File: config.mk
export PLATFORM = ihp-sg13g2
export DESIGN_NAME = autoconfig_master_flat
export DESIGN_NICKNAME = d
export VERILOG_FILES = /design/src/rtl/autoconfig_pkg.sv /design/src/rtl/autoconfig_master_if.sv /design/src/rtl/autoconfig_master_alloc.sv /design/src/rtl/autoconfig_master.sv /design/src/flat_wrapper.sv
export SDC_FILE = /design/constraint.sdc
export NUM_CORES = 1
export LEC_CHECK = 0
export ABC_AREA = 1
export BUFFER_PORTS_ARGS = -buffer_cell sg13g2_buf_2
export CAP_MARGIN = 25
export CORE_MARGIN = 25
export CORE_UTILIZATION = 60
export CTS_CLUSTER_DIAMETER = 60
export DETAILED_ROUTE_END_ITERATION = 7
export HOLD_SLACK_MARGIN = 0.12
export PLACE_DENSITY = 0.86
export SYNTH_ARGS = -nofsm -noshare
export SYNTH_HDL_FRONTEND = slang
export SYNTH_SLANG_ARGS = --single-unit
File: constraint.sdc
create_clock -name CLK -period 2.65 [get_ports CLK]
set_input_delay 0.1325 -clock CLK [delete_from_list [all_inputs] [get_ports CLK]]
set_output_delay 0.1325 -clock CLK [all_outputs]
set_load 0.02 [all_outputs]
File: src/rtl/autoconfig_pkg.sv
// Shared types and constants for the Zorro II autoconfig initiator:
// FSM state encoding, A6:A1 register addresses in the $E800xx page,
// Z2 memory space geometry and the size-code decoder.
package autoconfig_pkg;

  typedef enum logic [3:0] {
    S_IDLE,
    S_RD00,
    S_RD02,
    S_RD08,
    S_RDMFG,
    S_ALLOC,
    S_WR4A,
    S_WR48,
    S_WR4C,
    S_NEXT,
    S_DONE
  } state_t;

  // Word addresses (A6:A1) of the autoconfig registers
  localparam logic [5:0] ADDR_TYPE    = 6'h00;  // byte $00
  localparam logic [5:0] ADDR_SIZE    = 6'h01;  // byte $02
  localparam logic [5:0] ADDR_PROD    = 6'h02;  // byte $04, $06 follows
  localparam logic [5:0] ADDR_FLAGS   = 6'h04;  // byte $08
  localparam logic [5:0] ADDR_MFG     = 6'h08;  // byte $10..$16
  localparam logic [5:0] ADDR_BASE_HI = 6'h24;  // byte $48
  localparam logic [5:0] ADDR_BASE_LO = 6'h25;  // byte $4A
  localparam logic [5:0] ADDR_SHUTUP  = 6'h26;  // byte $4C

  // Z2 space starts at $200000 (A23:A16 = $20) and spans 128 x 64K
  localparam logic [7:0] Z2_BASE  = 8'h20;
  localparam logic [8:0] Z2_UNITS = 9'd128;

  // Decoded (already un-inverted) size code to 64K units; code 0 is 8MB
  function automatic logic [7:0] size_to_units(input logic [2:0] sz);
    if (sz == 3'd0) return 8'd128;
    else            return 8'd1 << (sz - 3'd1);
  endfunction

endpackage

File: src/rtl/autoconfig_master_if.sv
// Nibble bus between the autoconfig initiator and the 68K bus-cycle engine.
interface autoconfig_master_if;
  logic       bus_req;
  logic       bus_rw;
  logic [5:0] bus_addr;
  logic [3:0] bus_wdata;
  logic [3:0] bus_rdata;
  logic       bus_ack;

  modport master (
    output bus_req, bus_rw, bus_addr, bus_wdata,
    input  bus_rdata, bus_ack
  );

  modport slave (
    input  bus_req, bus_rw, bus_addr, bus_wdata,
    output bus_rdata, bus_ack
  );
endinterface

File: src/rtl/autoconfig_master_alloc.sv
// ac_alloc: combinational placement of one board in Z2 space.
// Rounds the free pointer up to the board's natural alignment, tests
// whether the board still fits below the top of the space and produces
// the A23:A16 base and the advanced free pointer.
module ac_alloc
  import autoconfig_pkg::*;
(
  input  logic [7:0] i_nxt,
  input  logic [7:0] i_units,
  output logic [7:0] o_base,
  output logic [7:0] o_nxt_new,
  output logic       o_fit
);

  logic [8:0] w_mask;
  logic [8:0] w_sum;
  logic [8:0] w_al;
  logic [8:0] w_end;

  // 9-bit arithmetic so a full 8MB board past a non-zero pointer cannot wrap
  assign w_mask    = {1'b0, i_units} - 9'd1;
  assign w_sum     = {1'b0, i_nxt} + w_mask;
  assign w_al      = w_sum & ~w_mask;
  assign w_end     = w_al + {1'b0, i_units};
  assign o_fit     = (w_end <= Z2_UNITS);
  assign o_base    = Z2_BASE + w_al[7:0];
  assign o_nxt_new = w_end[7:0];

endmodule

File: src/rtl/autoconfig_master.sv
// autoconfig_master: Zorro II autoconfig initiator.
// Walks the $E80000 chain one board at a time, reads type/size/flags,
// places each board at an aligned base in $200000-$9FFFFF and writes
// the base ($4A low nibble, then $48), or shuts the board up ($4C).
// Optional build macro AC_MFG_CAPTURE_EN adds product/manufacturer
// capture (state RDMFG, ports last_product / last_mfg).
module autoconfig_master
  import autoconfig_pkg::*;
#(
  parameter int MAX_BOARDS = 8,
  parameter int TIMEOUT    = 255
) (
  input  logic                 CLK,
  input  logic                 _RST,
  input  logic                 start,
  autoconfig_master_if.master  bus,
  output logic                 busy,
  output logic                 done,
  output logic [3:0]           board_count,
  output logic [3:0]           shut_count,
  output logic [7:0]           mem_top
`ifdef AC_MFG_CAPTURE_EN
  ,
  output logic [7:0]           last_product,
  output logic [15:0]          last_mfg
`endif
);

  state_t     r_state,   w_state_n;
  logic       r_req,     w_req_n;
  logic       r_rw,      w_rw_n;
  logic [5:0] r_addr,    w_addr_n;
  logic [3:0] r_wdata,   w_wdata_n;
  logic [7:0] r_tmo,     w_tmo_n;
  logic [7:0] r_units,   w_units_n;
  logic [7:0] r_nxt,     w_nxt_n;
  logic [7:0] r_base,    w_base_n;
  logic       r_noshut,  w_noshut_n;
  logic [3:0] r_bcnt,    w_bcnt_n;
  logic [3:0] r_scnt,    w_scnt_n;
  logic [7:0] r_mem_top, w_mem_top_n;
`ifdef AC_MFG_CAPTURE_EN
  logic [2:0]  r_mfg_idx, w_mfg_idx_n;
  logic [7:0]  r_product, w_product_n;
  logic [15:0] r_mfg,     w_mfg_n;
`endif

  logic       w_is_bus;
  logic       w_got;
  logic       w_tmo_hit;
  logic [4:0] w_total;
  logic [7:0] w_al_base;
  logic [7:0] w_al_nxt;
  logic       w_al_fit;

  assign w_is_bus  = (r_state inside {S_RD00, S_RD02, S_RD08, S_RDMFG,
                                      S_WR4A, S_WR48, S_WR4C});
  // An ack only counts while a request is actually outstanding
  assign w_got     = r_req & bus.bus_ack;
  assign w_tmo_hit = (r_tmo == 8'(TIMEOUT - 1));
  assign w_total   = {1'b0, r_bcnt} + {1'b0, r_scnt};

  ac_alloc u_alloc (
    .i_nxt     (r_nxt),
    .i_units   (r_units),
    .o_base    (w_al_base),
    .o_nxt_new (w_al_nxt),
    .o_fit     (w_al_fit)
  );

  // Next-state, bus handshake and bookkeeping; every register holds by default
  always_comb begin
    w_state_n   = r_state;
    w_req_n     = r_req;
    w_rw_n      = r_rw;
    w_addr_n    = r_addr;
    w_wdata_n   = r_wdata;
    w_tmo_n     = r_tmo;
    w_units_n   = r_units;
    w_nxt_n     = r_nxt;
    w_base_n    = r_base;
    w_noshut_n  = r_noshut;
    w_bcnt_n    = r_bcnt;
    w_scnt_n    = r_scnt;
    w_mem_top_n = r_mem_top;
`ifdef AC_MFG_CAPTURE_EN
    w_mfg_idx_n = r_mfg_idx;
    w_product_n = r_product;
    w_mfg_n     = r_mfg;
`endif

    // Bus states: address/direction follow the state so they are already
    // stable when bus_req rises one cycle after entry (this entry cycle is
    // also the mandatory idle gap between consecutive cycles).
    if (w_is_bus) begin
      w_rw_n    = 1'b1;
      w_wdata_n = 4'h0;
      case (r_state)
        S_RD00:  w_addr_n = ADDR_TYPE;
        S_RD02:  w_addr_n = ADDR_SIZE;
        S_RD08:  w_addr_n = ADDR_FLAGS;
`ifdef AC_MFG_CAPTURE_EN
        S_RDMFG: w_addr_n = (r_mfg_idx < 3'd2) ? (ADDR_PROD + {3'b0, r_mfg_idx})
                                                : (ADDR_MFG + {3'b0, r_mfg_idx} - 6'd2);
`endif
        S_WR4A: begin
          w_rw_n    = 1'b0;
          w_addr_n  = ADDR_BASE_LO;
          w_wdata_n = r_base[3:0];
        end
        S_WR48: begin
          w_rw_n    = 1'b0;
          w_addr_n  = ADDR_BASE_HI;
          w_wdata_n = r_base[7:4];
        end
        S_WR4C: begin
          w_rw_n    = 1'b0;
          w_addr_n  = ADDR_SHUTUP;
          w_wdata_n = 4'h0;
        end
        default: w_addr_n = r_addr;
      endcase

      if (!r_req) begin
        w_req_n = 1'b1;
        w_tmo_n = 8'd0;
      end else if (bus.bus_ack) begin
        w_req_n = 1'b0;
      end else if (w_tmo_hit) begin
        // No response: empty slot or dead board, either way the scan ends
        w_req_n   = 1'b0;
        w_state_n = S_DONE;
      end else begin
        w_tmo_n = r_tmo + 8'd1;
      end
    end

    case (r_state)
      S_IDLE: begin
        if (start) begin
          w_state_n   = S_RD00;
          w_bcnt_n    = 4'd0;
          w_scnt_n    = 4'd0;
          w_nxt_n     = 8'd0;
          w_mem_top_n = Z2_BASE;
          w_tmo_n     = 8'd0;
        end
      end
      S_RD00: begin
        if (w_got) w_state_n = (bus.bus_rdata[3:2] == 2'b11) ? S_RD02 : S_DONE;
      end
      S_RD02: begin
        if (w_got) begin
          w_units_n = size_to_units(~bus.bus_rdata[2:0]);
          w_state_n = S_RD08;
        end
      end
      S_RD08: begin
        if (w_got) begin
          w_noshut_n = ~bus.bus_rdata[2];
`ifdef AC_MFG_CAPTURE_EN
          w_mfg_idx_n = 3'd0;
          w_state_n   = S_RDMFG;
`else
          w_state_n   = S_ALLOC;
`endif
        end
      end
`ifdef AC_MFG_CAPTURE_EN
      S_RDMFG: begin
        if (w_got) begin
          case (r_mfg_idx)
            3'd0:    w_product_n[7:4] = ~bus.bus_rdata;
            3'd1:    w_product_n[3:0] = ~bus.bus_rdata;
            3'd2:    w_mfg_n[15:12]   = ~bus.bus_rdata;
            3'd3:    w_mfg_n[11:8]    = ~bus.bus_rdata;
            3'd4:    w_mfg_n[7:4]     = ~bus.bus_rdata;
            default: w_mfg_n[3:0]     = ~bus.bus_rdata;
          endcase
          if (r_mfg_idx == 3'd5) w_state_n = S_ALLOC;
          else                   w_mfg_idx_n = r_mfg_idx + 3'd1;
        end
      end
`endif
      S_ALLOC: begin
        if (w_al_fit) begin
          w_base_n    = w_al_base;
          w_nxt_n     = w_al_nxt;
          w_mem_top_n = Z2_BASE + w_al_nxt;
          w_state_n   = S_WR4A;
        end else if (r_noshut) begin
          // A board that refuses shut-up keeps the chain blocked
          w_state_n = S_DONE;
        end else begin
          w_state_n = S_WR4C;
        end
      end
      S_WR4A: begin
        if (w_got) w_state_n = S_WR48;
      end
      S_WR48: begin
        if (w_got) begin
          w_bcnt_n  = r_bcnt + 4'd1;
          w_state_n = S_NEXT;
        end
      end
      S_WR4C: begin
        if (w_got) begin
          w_scnt_n  = r_scnt + 4'd1;
          w_state_n = S_NEXT;
        end
      end
      S_NEXT: begin
        w_state_n = (w_total == 5'(MAX_BOARDS)) ? S_DONE : S_RD00;
      end
      S_DONE: begin
        w_state_n = S_IDLE;
      end
      default: begin
        w_state_n = S_IDLE;
      end
    endcase
  end

  // State register; reset forces the bus idle without waiting for a clock
  always_ff @(posedge CLK or negedge _RST) begin
    if (!_RST) begin
      r_state   <= S_IDLE;
      r_req     <= 1'b0;
      r_rw      <= 1'b1;
      r_addr    <= 6'd0;
      r_wdata   <= 4'd0;
      r_tmo     <= 8'd0;
      r_units   <= 8'd0;
      r_nxt     <= 8'd0;
      r_base    <= 8'd0;
      r_noshut  <= 1'b0;
      r_bcnt    <= 4'd0;
      r_scnt    <= 4'd0;
      r_mem_top <= Z2_BASE;
`ifdef AC_MFG_CAPTURE_EN
      r_mfg_idx <= 3'd0;
      r_product <= 8'd0;
      r_mfg     <= 16'd0;
`endif
    end else begin
      r_state   <= w_state_n;
      r_req     <= w_req_n;
      r_rw      <= w_rw_n;
      r_addr    <= w_addr_n;
      r_wdata   <= w_wdata_n;
      r_tmo     <= w_tmo_n;
      r_units   <= w_units_n;
      r_nxt     <= w_nxt_n;
      r_base    <= w_base_n;
      r_noshut  <= w_noshut_n;
      r_bcnt    <= w_bcnt_n;
      r_scnt    <= w_scnt_n;
      r_mem_top <= w_mem_top_n;
`ifdef AC_MFG_CAPTURE_EN
      r_mfg_idx <= w_mfg_idx_n;
      r_product <= w_product_n;
      r_mfg     <= w_mfg_n;
`endif
    end
  end

  assign bus.bus_req   = r_req;
  assign bus.bus_rw    = r_rw;
  assign bus.bus_addr  = r_addr;
  assign bus.bus_wdata = r_wdata;
  assign busy          = (r_state != S_IDLE);
  assign done          = (r_state == S_DONE);
  assign board_count   = r_bcnt;
  assign shut_count    = r_scnt;
  assign mem_top       = r_mem_top;
`ifdef AC_MFG_CAPTURE_EN
  assign last_product  = r_product;
  assign last_mfg      = r_mfg;
`endif

endmodule

File: src/flat_wrapper.sv
// flat-port wrapper written by rule: the top's interface ports become plain ports
module autoconfig_master_flat import autoconfig_pkg::*;
#(
  parameter int MAX_BOARDS = 8,
  parameter int TIMEOUT    = 255
)
  (CLK, _RST, start, busy, done, board_count, shut_count, mem_top, bus_bus_req, bus_bus_rw, bus_bus_addr, bus_bus_wdata, bus_bus_rdata, bus_bus_ack);
  autoconfig_master_if bus_i ();
  input  logic CLK;
  input  logic _RST;
  input  logic start;
  output logic busy;
  output logic done;
  output logic [3:0] board_count;
  output logic [3:0] shut_count;
  output logic [7:0] mem_top;
  output wire logic [$bits(bus_i.bus_req)-1:0] bus_bus_req;
  output wire logic [$bits(bus_i.bus_rw)-1:0] bus_bus_rw;
  output wire logic [$bits(bus_i.bus_addr)-1:0] bus_bus_addr;
  output wire logic [$bits(bus_i.bus_wdata)-1:0] bus_bus_wdata;
  input wire logic [$bits(bus_i.bus_rdata)-1:0] bus_bus_rdata;
  input wire logic [$bits(bus_i.bus_ack)-1:0] bus_bus_ack;
  assign bus_bus_req = bus_i.bus_req;
  assign bus_bus_rw = bus_i.bus_rw;
  assign bus_bus_addr = bus_i.bus_addr;
  assign bus_bus_wdata = bus_i.bus_wdata;
  assign bus_i.bus_rdata = bus_bus_rdata;
  assign bus_i.bus_ack = bus_bus_ack;
  autoconfig_master #(.MAX_BOARDS(MAX_BOARDS), .TIMEOUT(TIMEOUT)) u_core (.CLK(CLK), ._RST(_RST), .start(start), .bus(bus_i), .busy(busy), .done(done), .board_count(board_count), .shut_count(shut_count), .mem_top(mem_top));
endmodule
==> impl_metrics.csv, run 1 <==
group,metric,value,unit
outcome,status,"finished with violations",
outcome,violations,"max-fanout violations",
clocking,h-tree-depth,4,
setup_path,r2r_cells,26,
global_routing,antenna_found_initial,0,
global_routing,grt_usage,7.013,%
die,n_tap_cell,0,
global_routing,grt_overflow,0,
yosys,ys_seq_elements,58,
final_layout,area_delta_synth_final,11.99,%
clocking,cts_tree,"built",
detailed_routing,drc,0,
detailed_routing,wl_metal3,4720,µm
placement,dp_hpwl,8958,µm
yosys,synth_comb_area_leader,"simple AND/OR/NAND/NOR gates",
min_path,hold_end,"u_core.r_state[0]$_DFF_PN0_",
placement,portBuffers,35,
timing,setup_viol,0,
detailed_routing,wl_per_cell,22.03,µm
power,p_leak,246.0,nW
setup_path,r2r_start,"u_core.r_units[1]$_DFFE_PN0P_",
detailed_routing,ant_nets,0,
min_path,hold_path.startpoint,"start",
min_path,min_path_cells,4,
setup_path,critPathRequiredTime,2860,ps
yosys,synthXorXnorAreaFrac,6.949,%
run,cap_violations,0,
yosys,yosysSeqAreaShare,43.88,%
global_routing,grt_pass1_wl,18780,µm
timing,period_share,93.38,%
timing,skew,7.582,ps
detailed_routing,drtPass1Iterations,4,
timing,slew_headroom,87.63,%
timing,worst_slack,175.4,ps
die,die_y,153.9,µm
timing,hold_viol,0,
final_layout,final.fill_count,526,
detailed_routing,wirelength,11810,µm
timing,min_period,2475,ps
global_routing,grt_max_degree,17,
yosys,synthMuxAreaShare,0,%
yosys,syn_inst,463,
timing,worstMarginPinSlew,310.3,ps
final_layout,fin_area,0.007252,mm²
yosys,synth_compound_area_share,8.150,%
setup_path,criticalPathCategory,"reg2reg",
setup_path,cp.arrival,2680,ps
final_layout,layout-drive-gt1-share,16.60,%
setup_path,reg2reg_slack,180,ps
clocking,path_clk_slew,30,ps
clocking,cts_root_buffer,"buf_4",
die,core-area,0.01053,mm²
final_layout,diodes,0,
die,fp-row-count,27,
clocking,clock_path_buffers,2,
detailed_routing,vias,3165,
clocking,clk_latency,330,ps
placement,pre_cts_slack,147.4,ps
timing,fmaxAchievable,0.4041,GHz
yosys,synthDistinctLibCells,32,
die,die_x,153.9,µm
die,pin_count,38,
power,peakVddDrop,4.900,mV
detailed_routing,vias_per_cell,5.905,
setup_path,r2r_end,"u_core.mem_top[1]$_DFFE_PN0P_",
die,initial_core_util,61.48,%
power,p_per_area,499.2,mW/mm²
clocking,cts_sinks,58,
placement,dpl.cell_count,499,
yosys,yosys_warnings,1,
yosys,yosys.area_share.simple,31.30,%
min_path,hp-class,"in2reg",
clocking,cts_buffers,17,
detailed_routing,metal2Wirelength,6280,µm
setup_path,cp-start-kind,"flop",
yosys,synthesis.area,0.006476,mm²
global_routing,grt_pass1_vias,3086,
final_layout,layout.nets,540,
die,fp.dieArea,0.02368,mm²
setup_path,endpoint_kind,"flop",
timing,slew_viol_final,0,
yosys,synth.avg_cell_area,13.99,µm²
detailed_routing,drtIter0Drc,266,
final_layout,fin_cells,536,
detailed_routing,wl_metal4,807,µm
placement,dpl_cell_area,0.006661,mm²
timing,fanout_violations,1,
setup_path,path_max_fanout,6,
placement,gp_congestion,0.5152,
==> cell usage after synthesis, drive strengths merged <==
| master | number | area share (%) |
|---|---|---|
| nor2 | 44 | 5.4 |
| nand3b | 1 | 0.20 |
| or2 | 2 | 0.28 |
| tielo | 1 | 0.11 |
| nor2b | 5 | 0.76 |
| nand2 | 105 | 13 |
| a21o | 3 | 0.59 |
| nand2b | 11 | 1.5 |
| buf | 18 | 4.2 |
| nand4 | 10 | 1.7 |
| nand3 | 25 | 3.5 |
| o21ai | 28 | 3.9 |
| and4 | 1 | 0.22 |
| a22oi | 6 | 1.0 |
| inv | 63 | 5.4 |
| a221oi | 1 | 0.22 |
| xnor2 | 22 | 4.9 |
| nor4 | 3 | 0.50 |
| dfrbpq | 58 | 44 |
| and2 | 4 | 0.56 |
| a21oi | 16 | 2.4 |
| xor2 | 9 | 2.0 |
| nor3 | 27 | 3.8 |
==> metrics by stage <==
stage	utilization (%)	hold WS [ps]	setup TNS [ps]	power, mW
2_1_floorplan	-	229.5	0	2.606
3_3_place_gp	63.24	279.2	0	2.800
3_5_place_dp	63.24	283.8	0	2.862
4_1_cts	68.20	123.2	0	3.612
5_1_grt	68.85	147.9	-275.9	3.850
6_report	68.85	146.4	0	3.620
==> critical path, stage by stage, from the launching register on <==
cell and delay, ps:
dfrbpq_1 240, inv_1 90, nand2_2 60, nand3_1 130, a21oi_2 110, o21ai_1 80, nand2_2 60, nand2_2 50
nand2_2 50, nand2_2 50, nand2_2 40, nand3_1 180, xnor2_1 190, nand2_2 80, nand2_2 40, nand2_1 60
nand2_2 40, nand2_1 60, nand2_1 50, nand2_1 50, nand2_1 80, nand3_1 140, buf_4 130, inv_4 40
buf_1 120, nand2_1 70, nand2_1 40
==> flip-flops by register name, summed over array words and instances (netlist names) <==
register	cells
u_core.mem_top	8
u_core.r_base	8
u_core.r_tmo	8
u_core.r_units	8
u_core.board_count	4
u_core.bus.bus_addr	4
u_core.bus.bus_wdata	4
u_core.r_state	4
u_core.shut_count	4
u_core.r_nxt	3
u_core.bus.bus_req	1
u_core.bus.bus_rw	1
u_core.r_noshut	1
==> worst max-delay path by stage <==
stage | startpoint | to | slack [ps]
after floorplan | u_core.r_units[0]$_DFFE_PN0P_ | u_core.r_state[1]$_DFF_PN0_ | 530
after detailed placement | u_core.r_units[1]$_DFFE_PN0P_ | u_core.r_state[1]$_DFF_PN0_ | 150
final | u_core.r_units[1]$_DFFE_PN0P_ | u_core.mem_top[1]$_DFFE_PN0P_ | 180
after global placement | u_core.r_units[1]$_DFFE_PN0P_ | u_core.r_state[1]$_DFF_PN0_ | 300
after CTS | u_core.r_units[1]$_DFFE_PN0P_ | u_core.r_state[1]$_DFF_PN0_ | 110
after global routing | u_core.r_units[1]$_DFFE_PN0P_ | u_core.mem_top[1]$_DFFE_PN0P_ | -80
==> cells by family after synthesis <==
kind of cell,after synthesis
flops,58
xor+xnor,31
buf+inv,81
simple gates,238
other cells,1
compound gates,54
==> power breakdown <==
group	total [mW]	internal, mW	switching (mW)
combinational	1.30	0.501	0.794
clock	0.720	0.461	0.260
sequential	1.60	1.48	0.126
==> per-layer routing <==
layer | share of wire (%) | GRT usage, % | up-vias
Metal1 | - | - | 1666
Metal2 | 53 | 18.58 | 1381
Metal3 | 40 | 10.23 | 118
Metal4 | 6.8 | 0.2498 | 0
Metal5 | 0 | 0 | -
==> cells in the final DEF (no fill, tap or decap), drive strengths merged <==
cell	synthesis	layout
nand2	105	105
buf	18	78
inv	63	69
dfrbpq	58	58
nor2	44	44
o21ai	28	28
nor3	27	27
nand3	25	25
xnor2	22	22
a21oi	16	16
nand2b	11	11
nand4	10	10
xor2	9	9
a22oi	6	6
dlygate4sd3	0	6
nor2b	5	5
and2	4	4
nor4	3	3
a21o	3	3
or2	2	2
tielo	1	2
and4	1	1
a221oi	1	1
nand3b	1	1
==> what timing repair did <==
action | in CTS | in global routing
hold buffers | 6 | 0
setup buffers | 0 | 8
endpoints found under the hold margin | 11 | 0
setup endpoints to repair | 0 | 21
resized for setup | 0 | 2
==> area by class of cell <==
class                   instances  area (µm²)  area share [%]
repair buffers                 67       615.1           8.481
inverters                      63       352.0           4.854
clock inverters                 6       32.66          0.4503
flip-flops and latches         58        2841           39.18
multi-input cells             323        3005           41.43
tie cells                       2       14.52          0.2002
clock buffers                  17       391.9           5.404
Note: power is estimated with default switching activity, not from simulation.
==> inputs of run 2 (changes only) <==
--- a/config.mk
+++ b/config.mk
@@ -5,7 +5,6 @@
 export SDC_FILE = /design/constraint.sdc
 export NUM_CORES = 1
 export LEC_CHECK = 0
-export ABC_AREA = 1
 export BUFFER_PORTS_ARGS = -buffer_cell sg13g2_buf_2
 export CAP_MARGIN = 25
 export CORE_MARGIN = 25
@@ -13,7 +12,7 @@
 export CTS_CLUSTER_DIAMETER = 60
 export DETAILED_ROUTE_END_ITERATION = 7
 export HOLD_SLACK_MARGIN = 0.12
-export PLACE_DENSITY = 0.86
+export PLACE_DENSITY = 0.84
 export SYNTH_ARGS = -nofsm -noshare
 export SYNTH_HDL_FRONTEND = slang
 export SYNTH_SLANG_ARGS = --single-unit
==> impl_metrics.csv, run 2 <==
group,metric,value,unit
timing,hold_viol,0,
outcome,violations,"max-fanout violations",
setup_path,cp.arrival,2790,ps
placement,dp_hpwl,12250,µm
detailed_routing,drtIter0Drc,403,
timing,skew,9.756,ps
timing,setup_viol,0,
timing,fmaxAchievable,0.3882,GHz
clocking,cts_tree,"built",
detailed_routing,metal2Wirelength,8404,µm
die,n_tap_cell,0,
yosys,synth_top_cells_by_area,"dfrbpq_1 34%, mux2_1 6.1%, nor2_1 6.0%, o21ai_1 6.0%, nand2_1 4.1%",
clocking,cts_sinks,58,
yosys,netlist_top_cells_count,"69 x nor2_1, 58 x dfrbpq_1, 55 x o21ai_1",
final_layout,layout.nets,675,
final_layout,final_common_cell,"nor2_1",
die,initial_core_util,62.64,%
detailed_routing,vias_per_cell,6.808,
clocking,clock_path_buffers,2,
yosys,ys_seq_elements,58,
final_layout,diodes,0,
yosys,ys.flop_type,"dfrbpq_1",
yosys,yosysSeqAreaShare,34.16,%
yosys,syn_inst,586,
timing,period_share,97.21,%
min_path,hp-class,"in2async",
die,fp.dieArea,0.02814,mm²
final_layout,layout-drive-gt1-share,12.52,%
detailed_routing,drtPass1Iterations,5,
detailed_routing,drc,0,
global_routing,grt_pass1_vias,4165,
yosys,synth.avg_cell_area,14.20,µm²
clocking,cts_root_buffer,"buf_4",
final_layout,fin_cells,671,
clocking,clk_latency,330,ps
yosys,synthDistinctLibCells,39,
placement,dpl.cell_count,631,
global_routing,antenna_found_initial,0,
timing,hold-worst-slack,228.4,ps
timing,fanout_violations,1,
clocking,cts_buffers,17,
timing,min_period,2576,ps
final_layout,area_delta_synth_final,7.961,%
yosys,synth_top_area_share,34.16,%
global_routing,grt_usage,7.683,%
placement,gp_congestion,0.5290,
die,die_y,167.8,µm
yosys,synthesis.area,0.008319,mm²
timing,worstMarginPinSlew,400.4,ps
yosys,synth_top_area_cell,"dfrbpq_1",
setup_path,path_max_fanout,6,
timing,slew_headroom,84.03,%
run,cap_violations,0,
die,fp-row-count,30,
detailed_routing,wl_per_cell,24.35,µm
die,core-area,0.01328,mm²
power,p_leak,321.4,nW
clocking,path_clk_slew,30,ps
global_routing,grt_max_degree,17,
detailed_routing,wl_metal3,6687,µm
global_routing,grt_overflow,0,
clocking,h-tree-depth,4,
detailed_routing,vias,4568,
timing,slew_viol_final,0,
yosys,yosys.cell_count.top_type,"nor2_1",
setup_path,endpoint_kind,"flop",
die,die_x,167.8,µm
power,peakVddDrop,5.709,mV
global_routing,grt_pass1_wl,25930,µm
detailed_routing,wirelength,16340,µm
placement,portBuffers,35,
final_layout,layout_common_cells,"69 x nor2_1, 61 x buf_1, 57 x dfrbpq_1, 55 x o21ai_1, 47 x nand2_1",
yosys,yosys_warnings,1,
setup_path,critPathRequiredTime,2860,ps
power,p_per_area,409.9,mW/mm²
setup_path,cp-start-kind,"flop",
detailed_routing,wl_metal4,1231,µm
die,pin_count,38,
outcome,status,"finished with violations",
detailed_routing,ant_nets,0,
setup_path,criticalPathCategory,"reg2reg",
==> run 2: changes by cell type after synthesis, sizes merged, moves of 26 or more <==
| cell | change |
|---|---|
| nand2 | -57 |
| inv | -37 |
| nor2 | +26 |
| mux2 | +30 |
| buf | +33 |
| o21ai | +27 |
==> run 2: through the flow <==
stage / setup TNS [ps] / setup slack (ps) / util [%] / area (µm²) / power (mW)
after floorplan: 0 / 347.6 / - / 8326 / 2.668
after global placement: 0 / 94.59 / 62.90 / 8354 / 2.838
after detailed placement: -1159 / -81.89 / 62.90 / 8354 / 2.888
after CTS: 0 / 25.79 / 66.87 / 8881 / 3.637
after global routing: -1394 / -91.16 / 67.62 / 8981 / 3.891
final: 0 / 73.90 / 67.62 / 8981 / 3.681
==> run 2: what timing repair did <==
item,CTS,global route
pin swaps,1,11
hold buffers,5,0
gates resized for setup,0,8
setup endpoints to repair,17,21
setup buffers,2,11
hold endpoints to repair,11,0
==> run 2: cell families after synthesis <==
family	synth area share (%)
mux	6.587
xor+xnor	4.711
simple gates	27.79
other cells	0.08725
flops	34.16
buf+inv	10.75
compound gates	15.91
==> run 2: where the power goes <==
part	internal, mW	switching (mW)
registers	1.42	0.113
logic	0.573	0.847
clock network	0.460	0.270
==> run 2: layer usage <==
layer   share of wire [%]  global-route usage, %  up-vias
Metal5               0.12                      0        -
Metal2                 51                  20.33     2074
Metal1                  -                      -     2246
Metal3                 41                  11.08      243
Metal4                7.5                 0.4274        5
==> run 2: final timing paths <==
path	startpoint	end	slack (ps)	depth (start not counted)
setup reg to reg	u_core.r_units[0]$_DFFE_PN0P_	u_core.r_nxt[6]$_DFFE_PN0P_	70	17
hold reg to reg	u_core.bus.bus_wdata[1]$_DFFE_PN0P_	u_core.bus.bus_wdata[1]$_DFFE_PN0P_	280	2
min in group CLK	bus_bus_rdata[2]	u_core.r_units[1]$_DFFE_PN0P_	240	4
hold / removal	_RST	u_core.r_tmo[3]$_DFF_PN0_	230	2
setup / recovery	u_core.r_units[0]$_DFFE_PN0P_	u_core.r_nxt[6]$_DFFE_PN0P_	70	17
max in group asynchronous	_RST	u_core.r_units[7]$_DFFE_PN0P_	1870	4
==> run 2: area by class of cell <==
class                           instances  area [µm²]
Clock buffer                           17       391.9
Clock inverter                          6       32.66
Fill cell                             652        4300
Inverter                               26       154.2
Multi-Input combinational cell        450        4587
Sequential cell                        58        2843
Tie cell                                2       14.52
Timing Repair Buffer                  112       958.0
==> run 2: worst max-delay path: stages (launching register included) <==
cell and delay [ps]:
dfrbpq_1 220, or2_1 140, a221oi_1 210, nor4_2 100, buf_2 120, a221oi_1 220
buf_1 160, nand3_1 120, a22oi_1 130, a221oi_1 130, buf_1 110, nand3b_1 50
nand4_1 120, o21ai_1 170, nand3_1 110, buf_4 100, buf_2 120, mux2_1 150
==> inputs of run 3 (changes only) <==
--- a/config.mk
+++ b/config.mk
@@ -12,7 +12,8 @@
 export CTS_CLUSTER_DIAMETER = 60
 export DETAILED_ROUTE_END_ITERATION = 7
 export HOLD_SLACK_MARGIN = 0.12
-export PLACE_DENSITY = 0.84
+export PLACE_DENSITY = 0.82
+export SETUP_SLACK_MARGIN = 0.3
 export SYNTH_ARGS = -nofsm -noshare
 export SYNTH_HDL_FRONTEND = slang
 export SYNTH_SLANG_ARGS = --single-unit
==> constraint.sdc (replaced) <==
create_clock -name CLK -period 2.65 [get_ports CLK]
set_input_delay 0.53 -clock CLK [delete_from_list [all_inputs] [get_ports CLK]]
set_output_delay 0.53 -clock CLK [all_outputs]
set_load 0.02 [all_outputs]
==> impl_metrics.csv, run 3 (synthesized netlist as in run 2, its figures left out) <==
group,metric,value,unit
die,core-area,0.01328,mm²
global_routing,grt_pass1_wl,25700,µm
timing,final.setup.tns,0,ps
setup_path,cp-start-kind,"flop",
clocking,cts_buffers,17,
detailed_routing,drc,0,
setup_path,r2r_start,"u_core.r_units[0]$_DFFE_PN0P_",
die,initial_core_util,62.64,%
placement,gp_congestion,0.5004,
setup_path,r2r_cells,20,
setup_path,critical-path-max-stage-delay,230,ps
die,die_y,167.8,µm
final_layout,layout_common_cells,"68 x nor2_1, 68 x buf_1, 55 x o21ai_1, 54 x dfrbpq_1, 50 x buf_2",
die,n_tap_cell,0,
detailed_routing,vias,4530,
min_path,hold_end,"u_core.bus.bus_wdata[0]$_DFFE_PN0P_",
placement,portBuffers,35,
outcome,violations,"max-fanout violations",
detailed_routing,wl_per_cell,23.68,µm
power,p_per_area,412.2,mW/mm²
timing,hold_viol,0,
global_routing,grt_max_degree,17,
clocking,h-tree-depth,4,
die,fp-row-count,30,
clocking,path_clk_slew,30,ps
min_path,min_path_cells,2,
final_layout,layout.nets,686,
final_layout,final.fill_count,658,
placement,dp_hpwl,12030,µm
timing,slew_headroom,84.51,%
clocking,cts_root_buffer,"buf_4",
detailed_routing,drtIter0Drc,417,
setup_path,worstSetupStartpoint,"u_core.r_units[0]$_DFFE_PN0P_",
timing,worst_slack,120.1,ps
setup_path,criticalPathCategory,"reg2reg",
setup_path,worst_path_max_delay_cell,"nand4_1",
power,p_leak,314.6,nW
clocking,cts_sinks,58,
global_routing,grt_overflow,0,
global_routing,grt_usage,7.687,%
setup_path,path_max_fanout,8,
final_layout,layout-drive-gt1-share,14.37,%
timing,skew,3.423,ps
clocking,cts_tree,"built",
detailed_routing,vias_per_cell,6.642,
timing,worstMarginPinSlew,388.3,ps
clocking,clk_latency,330,ps
detailed_routing,metal2Wirelength,8518,µm
min_path,hold_path.startpoint,"u_core.bus.bus_wdata[0]$_DFFE_PN0P_",
clocking,clock_path_buffers,2,
detailed_routing,wirelength,16150,µm
timing,fmaxAchievable,0.3953,GHz
detailed_routing,wl_metal3,6550,µm
setup_path,r2r_end,"u_core.r_state[3]$_DFF_PN0_",
setup_path,reg2reg_slack,120,ps
clocking,holdBufCountCts,0,
detailed_routing,ant_nets,0,
die,die_x,167.8,µm
final_layout,diodes,0,
timing,fanout_violations,1,
setup_path,critPathRequiredTime,2850,ps
setup_path,endpoint_kind,"flop",
setup_path,cp.arrival,2730,ps
timing,min_period,2530,ps
power,peakVddDrop,4.875,mV
setup_path,path_cells,"buf_2, buf_2, and2_1, a22oi_1, o21ai_1, o21ai_1, nand4_1, buf_1, a22oi_1, a21o_1, a21o_1, nand4_1, o21ai_1, buf_1, buf_1, buf_1, buf_2, buf_2, nand3b_1, nand3_1",
global_routing,antenna_found_initial,0,
outcome,status,"finished with violations",
timing,slew_viol_final,0,
detailed_routing,drtPass1Iterations,4,
timing,rsz0062_at_grt,"yes",
run,cap_violations,0,
die,pin_count,38,
timing,period_share,95.47,%
detailed_routing,wl_metal4,1035,µm
placement,pre_cts_slack,75.27,ps
timing,setup_viol,0,
die,fp.dieArea,0.02814,mm²
min_path,hp-class,"reg2reg",
global_routing,grt_pass1_vias,4174,
timing,hold-worst-slack,284.1,ps
final_layout,area_delta_synth_final,9.160,%
[run 3: how the worst max path moves through the flow]
stage / endpoint / slack [ps] / depth (start not counted)
2_1_floorplan: u_core.r_nxt[5]$_DFFE_PN0P_ / 350 / 16
3_3_place_gp: u_core.r_base[0]$_DFFE_PN0P_ / 150 / 15
3_5_place_dp: u_core.mem_top[1]$_DFFE_PN0P_ / 80 / 16
4_1_cts: u_core.mem_top[0]$_DFFE_PN0P_ / 310 / 16
5_1_grt: u_core.r_state[3]$_DFF_PN0_ / 10 / 19
6_report: u_core.r_state[3]$_DFF_PN0_ / 120 / 20
[run 3: area by class of cell]
class,count,area [µm²],area share [%]
Timing Repair Buffer,123,1038,11.43
Clock inverter,6,32.66,0.3596
Multi-Input combinational cell,450,4601,50.67
Inverter,26,154.2,1.698
Clock buffer,17,391.9,4.316
Sequential cell,58,2849,31.37
Tie cell,2,14.52,0.1598
[run 3: worst max-delay path, delay by kind of cell, from the launching register on]
family                 cells  cell delay, ps
AO/OA/AOI/OAI              7             840
buffers and inverters      8             760
AND/OR/NAND/NOR            5             600
flip-flops                 1             200
[run 3: repair_timing]
| item | 4_1_cts | 5_1_grt |
|---|---|---|
| pin swaps | 17 | 11 |
| endpoints found under the setup margin | 21 | 22 |
| resized for setup | 12 | 12 |
| setup buffers | 27 | 6 |
[run 3: power breakdown]
part	switching [mW]	internal, mW
combinational	0.854	0.625
clock	0.272	0.461
sequential	0.112	1.42
[run 3: stage by stage]
step	cells	cell area (µm²)	util, %	power (mW)
2_1_floorplan	587	8326	-	2.668
3_3_place_gp	626	8312	62.58	2.828
3_5_place_dp	626	8312	62.58	2.865
4_1_cts	676	8974	67.57	3.690
5_1_grt	682	9081	68.37	3.958
6_report	682	9081	68.37	3.743
[run 3: layer usage]
| metal | vias to the layer above | global-route usage (%) | part of all wire [%] |
|---|---|---|---|
| Metal1 | 2271 | - | - |
| Metal2 | 2029 | 20.90 | 53 |
| Metal3 | 222 | 10.85 | 41 |
| Metal4 | 8 | 0.1741 | 6.4 |
| Metal5 | - | 0 | 0.28 |
